### src/rtl/grn_pkg.sv
// ---------------------------------------------------------------------------
// grn_pkg
// Shared definitions for the GRN attractor search controller: the controller
// FSM state type, default counter width and step limit, and a small helper
// that says whether a state is allowed to accept a new search request.
// ---------------------------------------------------------------------------
package grn_pkg;

   // Controller phases: idle, one-cycle node load, Floyd tortoise/hare run,
   // period measurement around the attractor, and results-valid.
   typedef enum logic [2:0] {
      ST_IDLE   = 3'd0,
      ST_LOAD   = 3'd1,
      ST_RUN    = 3'd2,
      ST_PERIOD = 3'd3,
      ST_DONE   = 3'd4
   } grn_state_t;

   // Default width of the step and period counters.
   localparam int GRN_CNT_W = 16;

   // Default per-phase step budget before a search is abandoned.
   localparam int GRN_MAX_STEPS = 1000;

   // A new search may only be launched from a quiescent state; a request
   // arriving while the node array is being driven is dropped.
   function automatic logic accepts_start(input grn_state_t s);
      return (s == ST_IDLE) || (s == ST_DONE);
   endfunction

endpackage

### src/rtl/grn_step_counter.sv
// ---------------------------------------------------------------------------
// grn_step_counter
// Clearable, incrementing, saturating counter used to track visible node
// steps during one search phase. at_max flags the step budget so the
// controller can abandon the phase.
//
// Ports
//   clk     in   1       clock
//   rst     in   1       synchronous reset, active-high
//   clr     in   1       return the count to zero
//   inc     in   1       advance by one (ignored once saturated)
//   count   out  CNT_W   current count
//   at_max  out  1       count equals MAX_STEPS
// ---------------------------------------------------------------------------
module grn_step_counter
   import grn_pkg::*;
#(
   parameter int CNT_W     = GRN_CNT_W,
   parameter int MAX_STEPS = GRN_MAX_STEPS
) (
   input  logic             clk,
   input  logic             rst,
   input  logic             clr,
   input  logic             inc,
   output logic [CNT_W-1:0] count,
   output logic             at_max
);

   localparam logic [CNT_W-1:0] MAX_VAL = CNT_W'(MAX_STEPS);
   localparam logic [CNT_W-1:0] SAT_VAL = '1;

   // The count sticks at all-ones instead of wrapping, so a runaway phase can
   // never alias back onto a small step number and fake a short attractor.
   always_ff @(posedge clk) begin
      if (rst) begin
         count <= '0;
      end else if (clr) begin
         count <= '0;
      end else if (inc && (count != SAT_VAL)) begin
         count <= count + CNT_W'(1);
      end
   end

   // Budget flag is decoded straight from the count so the controller sees it
   // in the same cycle the last allowed step becomes visible.
   assign at_max = (count == MAX_VAL);

endmodule

### src/rtl/grn_attractor_ctrl.sv
// ---------------------------------------------------------------------------
// grn_attractor_ctrl
// Drives an array of two-trajectory GRN nodes to find the attractor reached
// from a given initial state. Nodes are loaded, then stepped with the
// tortoise (s0, advances every second step) and hare (s1, advances every
// step) until they agree (Floyd cycle detection). The meeting state is
// captured and the hare alone is stepped until it returns to it, which gives
// the attractor period.
//
// Ports
//   clk         in   1        clock
//   rst         in   1        synchronous reset, active-high
//   start       in   1        begin a search (honoured in IDLE/DONE only)
//   init_vec    in   N_NODES  initial network state, latched on start
//   s0_vec      in   N_NODES  node tortoise outputs
//   s1_vec      in   N_NODES  node hare outputs
//   reset_nos   out  1        node load strobe, high for the LOAD cycle
//   init_state  out  N_NODES  per-node load value (bit i -> node i)
//   start_s0    out  1        tortoise step enable
//   start_s1    out  1        hare step enable
//   busy        out  1        search in progress
//   done        out  1        results valid and stable
//   timeout     out  1        search abandoned at the step budget
//   meet_steps  out  CNT_W    hare steps taken when tortoise and hare met
//   period      out  CNT_W    attractor length
//   attractor   out  N_NODES  tortoise state captured at the meet
// ---------------------------------------------------------------------------
module grn_attractor_ctrl
   import grn_pkg::*;
#(
   parameter int N_NODES   = 3,
   parameter int CNT_W     = GRN_CNT_W,
   parameter int MAX_STEPS = GRN_MAX_STEPS
) (
   input  logic               clk,
   input  logic               rst,
   input  logic               start,
   input  logic [N_NODES-1:0] init_vec,
   input  logic [N_NODES-1:0] s0_vec,
   input  logic [N_NODES-1:0] s1_vec,
   output logic               reset_nos,
   output logic [N_NODES-1:0] init_state,
   output logic               start_s0,
   output logic               start_s1,
   output logic               busy,
   output logic               done,
   output logic               timeout,
   output logic [CNT_W-1:0]   meet_steps,
   output logic [CNT_W-1:0]   period,
   output logic [N_NODES-1:0] attractor
);

   grn_state_t       state;
   logic [CNT_W-1:0] k_cnt;
   logic [CNT_W-1:0] p_cnt;
   logic             k_max;
   logic             p_max;
   logic             start_ok;
   logic             match_run;
   logic             match_per;
   logic             run_step;
   logic             per_step;

   // A request is only taken when the controller is quiescent.
   assign start_ok = start && accepts_start(state);

   // The tortoise sits at ceil(k/2), so for odd k (or k==0) it can share an
   // index with the hare and compare equal without any cycle existing. Only
   // even k from 2 upward is a genuine Floyd meeting.
   assign match_run = (state == ST_RUN) && !k_cnt[0] &&
                      (k_cnt >= CNT_W'(2)) && (s0_vec == s1_vec);

   // At p==0 the hare is still sitting on the captured state, which would
   // otherwise read as a period of zero.
   assign match_per = (state == ST_PERIOD) && (p_cnt != '0) &&
                      (s1_vec == attractor);

   // Steps are withheld in the cycle that resolves a phase, either by a
   // match or by hitting the budget, so the nodes freeze on the result.
   assign run_step = (state == ST_RUN)    && !match_run && !k_max;
   assign per_step = (state == ST_PERIOD) && !match_per && !p_max;

   // Both trajectories move together while searching; only the hare moves
   // while walking once around the attractor.
   assign start_s0 = run_step;
   assign start_s1 = run_step || per_step;

   // k counts hare steps issued during the run phase. A step issued this
   // cycle is reflected in the node outputs and in k on the next cycle.
   grn_step_counter #(
      .CNT_W     (CNT_W),
      .MAX_STEPS (MAX_STEPS)
   ) u_k_cnt (
      .clk    (clk),
      .rst    (rst),
      .clr    (start_ok),
      .inc    (run_step),
      .count  (k_cnt),
      .at_max (k_max)
   );

   // p counts hare steps taken after the meet while looking for the return.
   grn_step_counter #(
      .CNT_W     (CNT_W),
      .MAX_STEPS (MAX_STEPS)
   ) u_p_cnt (
      .clk    (clk),
      .rst    (rst),
      .clr    (start_ok),
      .inc    (per_step),
      .count  (p_cnt),
      .at_max (p_max)
   );

   // Search sequencer. All outputs except the step enables are registered
   // here. A match is checked before the budget so that a meeting found on
   // the very last permitted step is still reported as a success. Results
   // (meet_steps, period, attractor) are only overwritten on a capture, so a
   // timed-out search leaves the previous capture visible.
   always_ff @(posedge clk) begin
      if (rst) begin
         state      <= ST_IDLE;
         reset_nos  <= 1'b0;
         init_state <= '0;
         busy       <= 1'b0;
         done       <= 1'b0;
         timeout    <= 1'b0;
         meet_steps <= '0;
         period     <= '0;
         attractor  <= '0;
      end else begin
         case (state)
            ST_IDLE, ST_DONE: begin
               if (start_ok) begin
                  state      <= ST_LOAD;
                  init_state <= init_vec;
                  reset_nos  <= 1'b1;
                  busy       <= 1'b1;
                  done       <= 1'b0;
                  timeout    <= 1'b0;
               end
            end
            ST_LOAD: begin
               state     <= ST_RUN;
               reset_nos <= 1'b0;
            end
            ST_RUN: begin
               if (match_run) begin
                  state      <= ST_PERIOD;
                  attractor  <= s0_vec;
                  meet_steps <= k_cnt;
               end else if (k_max) begin
                  state   <= ST_DONE;
                  timeout <= 1'b1;
                  busy    <= 1'b0;
                  done    <= 1'b1;
               end
            end
            ST_PERIOD: begin
               if (match_per) begin
                  state  <= ST_DONE;
                  period <= p_cnt;
                  busy   <= 1'b0;
                  done   <= 1'b1;
               end else if (p_max) begin
                  state   <= ST_DONE;
                  timeout <= 1'b1;
                  busy    <= 1'b0;
                  done    <= 1'b1;
               end
            end
            default: begin
               state     <= ST_IDLE;
               reset_nos <= 1'b0;
               busy      <= 1'b0;
               done      <= 1'b0;
            end
         endcase
      end
   end

endmodule

### config.mk
export PLATFORM = asap7
export DESIGN_NAME = grn_attractor_ctrl
export DESIGN_NICKNAME = d
export VERILOG_FILES = /design/src/rtl/grn_pkg.sv /design/src/rtl/grn_step_counter.sv /design/src/rtl/grn_attractor_ctrl.sv
export SDC_FILE = /design/constraint.sdc
export NUM_CORES = 1
export LEC_CHECK = 0
export BUFFER_PORTS_ARGS = -buffer_cell BUFx2_ASAP7_75t_R
export CORE_ASPECT_RATIO = 1.75
export CORE_UTILIZATION = 31
export CORNER = WC
export CTS_CLUSTER_DIAMETER = 5
export DETAILED_ROUTE_END_ITERATION = 16
export GPL_ROUTABILITY_DRIVEN = 1
export PLACE_DENSITY = 0.55
export SYNTH_ARGS = -nofsm -noshare
export SYNTH_HDL_FRONTEND = slang
export SYNTH_SLANG_ARGS = --single-unit
### constraint.sdc
# times in ps, capacitances in fF
create_clock -name clk -period 1250 [get_ports clk]
set_input_delay 0 -clock clk [delete_from_list [all_inputs] [get_ports clk]]
set_output_delay 0 -clock clk [all_outputs]
set_load 2 [all_outputs]
==> metrics.md, run 1 <==
| Metric | Value |
|---|---|
| Synthesized flop and latch total | `77` |
| Routed WL | `roughly 1100 um` |
| Core Rows | `66` |
| Status | `finished clean` |
| Fill cells | `853` |
| RSZ-0062 raised after global routing | `no` |
| Hold path endpoint | `init_state[2]` |
| Hold-fix buffers, CTS | `15` |
| CTS Buf Count | `9` |
| Hold crit path type | `input pin to register` |
| Max_slew headroom | `about a quarter` |
| Area contributors post-synth | `DFFHQNx1 (39%), OA211x2 (9.3%), BUFx2 (6.8%)` |
| Main synth FF type | `DFFHQNx1` |
| Hold path start | `init_vec[2]` |
| Grt total ovfl | `0` |
| CORE AREA | `183 um2` |
| Multi-input gate area | `27.0 um2` |
| Power Density | `1940 nW/um2` |
| Final antenna-violating net count | `0` |
| DR WL/cell | `between 1.5 and 2 um` |
| Die height | `20.0 um` |
| Port Buffers | `55` |
| Die Area | `247 um2` |
| Overall routing resource usage | `5.83%` |
| Global-route wire length before repair | `approximately 1800 um` |
| CTS root buf | `BUFx4` |
| Worst vdd ir | `0.801 mV` |
| Crit-path max FO | `32` |
| Worst reg-to-reg setup slack | `577 ps` |
| Post-CTS Setup Bufs | `0` |
| Critical path origin | `state[2]` |
| Cell count of the worst reg-to-reg path | `7` |
| Number of diodes | `0` |
| M2 wire length | `approximately 380 um` |
| MaxCap Viol Count | `0` |
| Post-Synthesis Net Count | `468` |
| Largest net degree at the start of global routing | `37` |
| Most frequent cell after synthesis | `DFFHQNx1` |
| Residual DRC | `0` |
| Peak Freq | `1.41 GHz` |
| FF-to-FF Start | `state[2]` |
| Final hold vios | `0` |
| Vias in the first global route | `~3700` |
| Clock sinks | `77` |
| Final Setup Violations | `0` |
| Critical Path RT | `between 1000 and 1500 ps` |
| Starting DRT DRC Count | `74` |
| Max-slew violations | `0` |
| Share of cells above drive strength 1 | `between 30% and 40%` |
| M4 wire length | `63 um` |
| Leak | `834 nW` |
| CTS Buffer Depth | `2` |
| Htree depth | `3` |
| DP Wirelength | `844 um` |
| Final Net Count | `between 400 and 500` |
| Crit Path Class | `register to output port` |
| Worst setup EP type | `output port` |
| Final period util | `56.9%` |
| Synthesis-to-finish area growth | `10.9%` |
| Cell variety after synth | `36` |
| Syn_area_per_cell | `0.126 um2` |
| Mapped Area | `around 58 um2` |
| Ys async rst share | `0%` |
| I/O pin cnt | `between 50 and 60` |
| Die width | `between 10 and 15 um` |
| Clock skew | `roughly 7.0 ps` |
| Area share of the largest cell type after synthesis | `39.0%` |
| Fin Setup TNS | `0 ps` |
| Sequential share of the synthesized area | `39.0%` |
| Critical Path Start Type | `register` |
| CTS tree | `built` |
| Final Instance Area | `63.9 um2` |
| Synth warnings | `1` |
| Seq. cell area | `22.5 um2` |
| WL M3 | `~650 um` |
| Cell Count, Final, Fillers Out | `609` |
| Via density | `6.20` |
| Post-cts sizing count | `0` |
| Worst-margin pin slew | `roughly 240 ps` |
| Placer Congestion | `0.544` |
| Skew-Pair Late Insertion Delay | `96 ps` |
| Hold Path Stages | `4` |
| DR vias | `roughly 3800` |
| Post-synth top cells | `DFFHQNx1 (77), INVx1 (60), BUFx2 (54)` |
| Pre-Repair DR Iteration Count | `4` |
| Fin Hold WS | `about 5.8 ps` |
| Starting Density | `31.5%` |
| Clk slew on worst S/H paths | `40 ps` |
| Placed inst area | `60.2 um2` |
| Cells after Synth | `456` |
| Critical R2R Capture | `u_k_cnt.count[7]` |
| Cells after DPL | `577` |
| Critical Path AT | `around 700 ps` |
| Synth area leader | `DFFHQNx1` |
| Crit path time final | `712 ps` |
## flip-flops by register name (all words and copies together) (netlist names), 3 cells and up
| signal | cells |
|---|---|
| meet_steps | 16 |
| period | 16 |
| u_k_cnt.count | 16 |
| u_p_cnt.count | 16 |
| attractor | 3 |
| init_state | 3 |
| state | 3 |
## layout make-up
class	instances	area share [%]
sequential	77	35.1
inverter	61	4.20
multi-input combinational	249	42.2
clock buffer	12	3.49
clock inverter	4	0.547
tap	132	6.02
timing repair buffer	74	8.44
## worst max path at each step
stage               depth (start not counted)                to  slack (ps)
global route                                7          start_s0         499
finish                                      7          start_s0         538
detailed placement                          7  u_k_cnt.count[7]         581
global placement                            7  u_k_cnt.count[8]         597
floorplan                                   7  u_k_cnt.count[6]         768
CTS                                         7          start_s0         527
## routing by layer
metal  GRT usage (%)  share of wire [%]  up-vias
M7                 0                  0        -
M6                 0                  0        0
M5              2.56                4.5        0
M4              1.55                5.5       51
M3              13.3                 57      143
M2              10.6                 33     2042
M1                 -                  -     1539
## cells in the final DEF (no fill, tap or decap), types with 4 or more instances in the layout
| master | Yosys | layout |
|---|---|---|
| OR4x1 | 12 | 12 |
| OR5x1 | 9 | 9 |
| INVx1 | 60 | 60 |
| NAND2x1 | 41 | 41 |
| AND4x1 | 7 | 7 |
| DFFHQNx1 | 77 | 77 |
| AND3x1 | 25 | 25 |
| OAI21x1 | 14 | 14 |
| AND2x2 | 7 | 7 |
| BUFx2 | 54 | 74 |
| XOR2x2 | 4 | 4 |
| AO21x1 | 10 | 10 |
| NOR2x1 | 7 | 7 |
| XNOR2x2 | 6 | 6 |
| AOI21x1 | 5 | 5 |
| BUFx4 | 0 | 9 |
| OA211x2 | 46 | 46 |
| OR2x2 | 15 | 15 |
| OR3x1 | 19 | 19 |
## worst max-delay path, cell delays in order, from the launching register on
cell      delay [ps]
DFFHQNx1         107
INVx1             42
OR5x1             86
AOI211x1          95
BUFx2            136
OR2x2             88
INVx2             23
BUFx2             37
## logic make-up after synthesis
logic type / Yosys count / synth area share [%]
buffers and inverters: 130 / 14.3
AND/OR/NAND/NOR: 158 / 27.2
AO/OA/AOI/OAI: 81 / 16.7
flip-flops: 77 / 39.0
XOR/XNOR: 10 / 2.78
## where the power goes
group          internal, W  total [W]  switching, W  leakage [nW]
clock            0.0000303  0.0000526     0.0000223          50.2
combinational   0.00000529  0.0000120    0.00000613           589
sequential       0.0000585  0.0000596   0.000000890           195
total            0.0000941   0.000124     0.0000293           834
## metrics by stage
| stage | power, W | setup WS (ps) | util, % |
|---|---|---|---|
| detailed placement | 0.0000734 | 581 | 32.9 |
| global route | 0.000127 | 499 | 35.0 |
| CTS | 0.000125 | 527 | 34.9 |
| finish | 0.000124 | 538 | 35.0 |
| floorplan | 0.0000714 | 768 | - |
| global placement | 0.0000733 | 597 | 32.9 |
(Power assumes the default switching activity.)
==> run 2: changes to the inputs <==
Settings changed: ABC_AREA set to 1, PLACE_DENSITY 0.55 to 0.56.
Clock period 1250 ps to 600 ps, I/O delays scaled along.
==> run 2 against run 1 <==
  * Design area up 19%
  * Synthesized cell count grew 18%
  * Synthesized area grew 13%
  * Count of clock-buffer cells in the layout increased by 1
  * Power grew to 2.8 times the previous value
  * Utilization grew 1.9 points
  * Non-clock buffer count rose by 13
  * Cell count is 24% higher
  * Highest routed layer unchanged
==> metrics.md, run 2 <==
| Metric | Value |
|---|---|
| Status | `finished clean` |
| M4 wire length | `68 um (+7.9%)` |
| Starting Density | `31.7% (+0.20 points)` |
| M2 wire length | `411 um (+7.9%)` |
| Synthesis-to-finish area growth | `16.3%` |
| Power Density | `4580 nW/um2 (+140%)` |
| Overall routing resource usage | `6.27% (+0.44 points)` |
| Crit-path max FO | `13 (-59%)` |
| Syn_area_per_cell | `0.122 um2 (-3.5%)` |
| Post-synth top cells | `INVx1 (85), DFFHQNx1 (77), NAND2x1 (76)` |
| Worst setup EP type | `register` |
| Die width | `13.0 um (+5.5%)` |
| Crit path time final | `roughly 560 ps` |
| Main synth FF type | `DFFHQNx1` |
| Clock skew | `7.86 ps (+0.819 ps)` |
| Share of cells above drive strength 1 | `38.0% (-0.76 points)` |
| DR WL/cell | `1.79 um (-5.1%)` |
| Mapped Area | `65.4 um2 (+13%)` |
| Commonest non-fill, non-tap cell in the layout | `BUFx2` |
| Port Buffers | `55 (unchanged)` |
| Residual DRC | `0 (unchanged)` |
| RSZ-0062 raised after global routing | `no` |
| Critical Path AT | `633 ps (-79 ps)` |
| Post-CTS Setup Bufs | `0 (unchanged)` |
| Grt total ovfl | `0 (unchanged)` |
| Clk slew on worst S/H paths | `41 ps (about the same)` |
| CTS Buf Count | `9 (unchanged)` |
| Area contributors post-synth | `DFFHQNx1 (34%), OA21x2 (10%), NAND2x1 (10%)` |
| Final antenna-violating net count | `0 (unchanged)` |
| Number of diodes | `0 (unchanged)` |
| Fin Setup TNS | `0 ps (unchanged)` |
| Skew-Pair Late Insertion Delay | `97 ps (about the same)` |
| Most frequent cell after synthesis | `INVx1` |
| Placer Congestion | `0.545 (+0.17%)` |
| CORE AREA | `206 um2 (+13%)` |
| Synth area leader | `DFFHQNx1` |
| Pre-Repair DR Iteration Count | `3 (-1)` |
| Final hold vios | `0 (unchanged)` |
| Die Area | `275 um2 (+12%)` |
| Core Rows | `70 (+6.1%)` |
| CTS tree | `built` |
| Post-Synthesis Net Count | `548 (+17%)` |
| Final period util | `93.1%` |
| WL M3 | `816 um (+26%)` |
| Critical Path RT | `674 ps (-576 ps)` |
| Ys async rst share | `0% (unchanged)` |
| Area share of the largest cell type after synthesis | `34.3% (-4.6 points)` |
| Peak Freq | `around 1.8 GHz` |
| Hold-fix buffers, CTS | `21 (+6)` |
| Cells after Synth | `536 (+18%)` |
| Final Net Count | `625 (+29%)` |
| Most frequent cells in the layout | `BUFx2 (85), INVx1 (83), DFFHQNx1 (77), NAND2x1 (76), OA21x2 (67)` |
| CTS Buffer Depth | `2 (unchanged)` |
| DR vias | `4328 (+15%)` |
| Routed WL | `1360 um (+18%)` |
| Clock sinks | `77 (unchanged)` |
| DP Wirelength | `1050 um (+24%)` |
| Htree depth | `3 (unchanged)` |
| MaxCap Viol Count | `0 (unchanged)` |
| Global-route wire length before repair | `2160 um (+18%)` |
| Final Setup Violations | `0 (unchanged)` |
| Die height | `21.2 um (+5.9%)` |
| I/O pin cnt | `56 (unchanged)` |
| Max_slew headroom | `29.9% (+4.8 points)` |
| Cell variety after synth | `31 (-14%)` |
| Crit Path Class | `register to register` |
| Post-cts sizing count | `0 (unchanged)` |
| Worst reg-to-reg setup slack | `41 ps (-536 ps)` |
| Final Util | `36.9% (+1.9 points)` |
| Max-slew violations | `0 (unchanged)` |
| Synthesized flop and latch total | `77 (unchanged)` |
| Critical Path Start Type | `register` |
| Starting DRT DRC Count | `54 (-27%)` |
| Worst-margin pin slew | `224 ps (-15.4 ps)` |
| Via density | `5.71 (-7.9%)` |
| Synth warnings | `1 (unchanged)` |
| Sequential share of the synthesized area | `34.3% (-4.6 points)` |
| Worst vdd ir | `2.40 mV (+200%)` |
| Vias in the first global route | `4380 (+18%)` |
| Hold crit path type | `input pin to register` |
| CTS root buf | `BUFx4` |
| Largest net degree at the start of global routing | `35 (-5.4%)` |
| Leak | `1010 nW (+21%)` |
run 2: changes by cell type in the layout (fill, tap and decap cells not counted), moves of 9 or more:
cell     delta
BUFx2      +11
NOR2x1     +40
OR4x1      -11
OR2x2      -13
NAND2x1    +35
OA21x2     +66
NOR2x2      +9
AOI21x1    +35
XOR2x2     +15
INVx1      +23
AND3x1     -19
OR3x1      -15
OR5x1       -9
OA211x2    -46
run 2: routing by layer:
layer	share of wire, %	vias to the layer above	global-route usage [%]
M1	-	1828	-
M2	30	2299	10.4
M3	60	146	15.3
M4	5.0	55	1.70
M5	4.4	0	2.48
M6	0	0	0
M7	0	-	0
run 2: stage by stage:
step	total power (W)	area [um2]	hold slack, ps	worst slack (ps)	std cells
2_1_floorplan	0.000245	65.4	13.1	140	536
3_3_place_gp	0.000261	72.4	42.9	57.8	720
3_5_place_dp	0.000262	72.4	43.6	48.3	720
4_1_cts	0.000351	76.0	0.515	42.7	757
5_1_grt	0.000361	76.0	0.0692	17.8	758
6_report	0.000348	76.0	6.03	41.5	758
run 2: worst paths after layout:
check,cells past startpoint,start,end
worst min register to register,1,period[14],period[14]
worst max-delay path,9,u_k_cnt.count[0],u_k_cnt.count[8]
worst max register to register,9,u_k_cnt.count[0],u_k_cnt.count[8]
worst min-delay path,4,s0_vec[1],attractor[1]
run 2: cell families after synthesis:
logic type                after synthesis  share of synthesized area [%]
AOI/OAI and AO/OA                     146                           24.2
xor gates and xnor gates               21                           5.15
buffers and inverters                 111                           9.32
DFF                                    77                           34.3
and+or+nand+nor                       181                           27.0
run 2: critical path: stages, from the launching register on:
cell,delay (ps)
DFFHQNx1,134
NOR2x2,54
NAND3x1,58
NOR2x2,42
NAND2x2,39
NOR2x2,35
AOI21x1,21
BUFx2,78
NOR2x1,46
NOR2x2,20
run 2: area by class of cell:
class / instances / area [um2]
clock buffer: 13 / 1.75
clock inverter: 3 / 0.277
fill: 1024 / 130
inverter: 90 / 4.08
multi-input combinational: 348 / 36.9
sequential: 77 / 22.5
tap: 140 / 4.08
timing repair buffer: 87 / 6.53
run 2: power by group:
part	total [W]	switching (W)	internal [W]
Combinational	0.000118	0.0000734	0.0000440
Clock	0.0000900	0.0000445	0.0000455
Sequential	0.000140	0.00000672	0.000133
Total	0.000348	0.000125	0.000223
==> run 3: changes to the inputs <==
Settings changed: ABC_AREA 1 to 0, PLACE_DENSITY 0.56 to 0.57.
==> run 3 against run 2 <==
  * Die area fell by 10%
  * Largest cell class unchanged
  * Register-to-register slack better by 30 ps
  * Design area down 17%
  * Critical path type is now register to output port
  * Utilization fell by 2.4 points
  * Critical endpoint is now start_s0
  * Hold slack better by 2.6 ps
  * Highest routed layer unchanged
  * Global-route usage decreased by 0.63 points
==> metrics.md, run 3 (synthesized netlist as in run 1, its figures left out) <==
| Metric | Value |
|---|---|
| Htree depth | `3 (unchanged)` |
| Crit Path Class | `register to output port` |
| Fill cells | `901 (-12%)` |
| Final Util | `34.4% (-2.4 points)` |
| Final antenna-violating net count | `0 (unchanged)` |
| Hold crit path type | `input pin to register` |
| Crit-path max FO | `11 (-2)` |
| Crit path time final | `564 ps (+5.12 ps)` |
| Worst-margin pin slew | `226 ps (+1.57 ps)` |
| RSZ-0062 raised after global routing | `no` |
| I/O pin cnt | `56 (unchanged)` |
| Core Rows | `66 (-5.7%)` |
| Switching share of total power | `25.5% (-10 points)` |
| Worst reg-to-reg setup slack | `71 ps (+30 ps)` |
| Max-slew violations | `0 (unchanged)` |
| Cell Count, Final, Fillers Out | `611 (-19%)` |
| CORE AREA | `183 um2 (-11%)` |
| DR WL/cell | `1.81 um (+1.2%)` |
| Status | `finished clean` |
| Crit path to | `start_s0` |
| Pre-Repair DR Iteration Count | `4 (+1)` |
| Critical Path AT | `564 ps (-69 ps)` |
| FF-to-FF Start | `state[2]` |
| Max_slew headroom | `29.4% (-0.49 points)` |
| Critical Path Start Type | `register` |
| Critical Path RT | `600 ps (-74 ps)` |
| Sw power | `0.0000551 W (-56%)` |
| Starting DRT DRC Count | `92 (+70%)` |
| CTS Buffer Depth | `2 (unchanged)` |
| Final Setup Violations | `0 (unchanged)` |
| Grt total ovfl | `0 (unchanged)` |
| Critical R2R Capture | `meet_steps[3]` |
| Hold path start | `init_vec[0]` |
| Clock Power Share | `31.3% (+5.4 points)` |
| Worst vdd ir | `1.08 mV (-55%)` |
| Routed WL | `1110 um (-18%)` |
| Clock skew | `7.27 ps (-0.584 ps)` |
| Share of cells above drive strength 1 | `39.0% (+1.0 points)` |
| Multi-input gate area | `27.0 um2 (-27%)` |
| Clk slew on worst S/H paths | `37 ps (-3 ps)` |
| Global-route wire length before repair | `1760 um (-18%)` |
| Fin Setup TNS | `0 ps (unchanged)` |
| Die height | `20.0 um (-5.6%)` |
| CTS tree | `built` |
| Most frequent cells in the layout | `DFFHQNx1 (77), BUFx2 (77), INVx1 (60), OA211x2 (46), NAND2x1 (41)` |
| Seq pwr share | `57.5% (+17 points)` |
| Largest net degree at the start of global routing | `27 (-23%)` |
| Number of diodes | `0 (unchanged)` |
| Fin Hold WS | `8.62 ps (+2.59 ps)` |
| CTS Buf Count | `9 (unchanged)` |
| Internal | `0.000160 W (-28%)` |
| Cell count of the worst reg-to-reg path | `6 (-3)` |
| CTS root buf | `BUFx4` |
| Skew-Pair Late Insertion Delay | `95 ps (-2 ps)` |
| Vias in the first global route | `3726 (-15%)` |
| Final hold vios | `0 (unchanged)` |
| Comb power frac | `11.1% (-23 points)` |
| Port Buffers | `55 (unchanged)` |
| Post-cts sizing count | `0 (unchanged)` |
| Die width | `12.3 um (-5.2%)` |
| Residual DRC | `0 (unchanged)` |
| Final period util | `93.9% (+0.85 points)` |
| Power Density | `3430 nW/um2 (-25%)` |
| Via density | `6.16 (+7.9%)` |
| Post-CTS Setup Bufs | `0 (unchanged)` |
| Peak Freq | `1.77 GHz (-0.91%)` |
| MaxCap Viol Count | `0 (unchanged)` |
| Hold-fix buffers, CTS | `14 (-33%)` |
| Seq. cell area | `22.5 um2 (unchanged)` |
| Die Area | `247 um2 (-10%)` |
| DP Wirelength | `830 um (-21%)` |
| Worst setup EP type | `output port` |
| Leak | `813 nW (-19%)` |
| Pwr Total | `0.000216 W (-38%)` |
| Synthesis-to-finish area growth | `9.26%` |
| Starting Density | `31.5% (-0.20 points)` |
| Placer Congestion | `0.543 (-0.33%)` |
| Final Net Count | `487 (-22%)` |
| DR vias | `3765 (-13%)` |
| Clock sinks | `77 (unchanged)` |
| Critical path origin | `state[2]` |
| Overall routing resource usage | `5.64% (-0.63 points)` |
| Cells after DPL | `581 (-19%)` |
-- run 3: power by group through the flow --
stage | Sequential [W] | Clock [W] | Combinational [W]
5_1_grt | 0.000124 | 0.0000728 | 0.0000254
4_1_cts | 0.000124 | 0.0000697 | 0.0000242
3_5_place_dp | 0.000129 | 0 | 0.0000227
6_report | 0.000124 | 0.0000677 | 0.0000240
3_3_place_gp | 0.000129 | 0 | 0.0000226
2_1_floorplan | 0.000129 | 0 | 0.0000193
-- run 3: cell type report --
cell class,instances,area share (%)
inverter,61,4.26
multi-input combinational,249,42.8
tap,132,6.11
timing repair buffer,77,8.94
sequential,77,35.7
clock buffer,11,1.76
clock inverter,4,0.463
-- run 3: per-stage QoR --
| step | instance area [um2] | setup slack, ps |
|---|---|---|
| 6_report | 63.0 | 36.3 |
| 5_1_grt | 63.0 | 9.28 |
| 4_1_cts | 62.9 | 32.1 |
| 3_5_place_dp | 60.5 | 80.7 |
| 3_3_place_gp | 60.5 | 84.3 |
| 2_1_floorplan | 57.6 | 118 |
-- run 3: worst min-delay path by stage --
| stage | endpoint | slack, ps | cells past startpoint |
|---|---|---|---|
| 5_1_grt | init_state[0] | 3 | 4 |
| 4_1_cts | init_state[2] | 0.9 | 4 |
| 3_3_place_gp | reset_nos | 47 | 2 |
| 3_5_place_dp | reset_nos | 47 | 2 |
| 6_report | init_state[0] | 9 | 4 |
| 2_1_floorplan | reset_nos | 38 | 2 |
-- run 3: worst max-delay path, stage by stage (launching register included) --
cell and delay [ps]:
DFFHQNx1 106, INVx1 44, OR5x1 91, AOI211x1 84, OR2x2 82, INVx2 23, BUFx2 37
-- run 3: metal layers --
| metal | GRT usage, % | up-vias | wire, um |
|---|---|---|---|
| M1 | - | 1544 | - |
| M5 | 2.38 | 0 | 48 |
| M2 | 10.0 | 2018 | 376 |
| M6 | 0 | 0 | 0 |
| M4 | 1.70 | 46 | 57 |
| M7 | 0 | - | 0 |
| M3 | 13.0 | 157 | 624 |
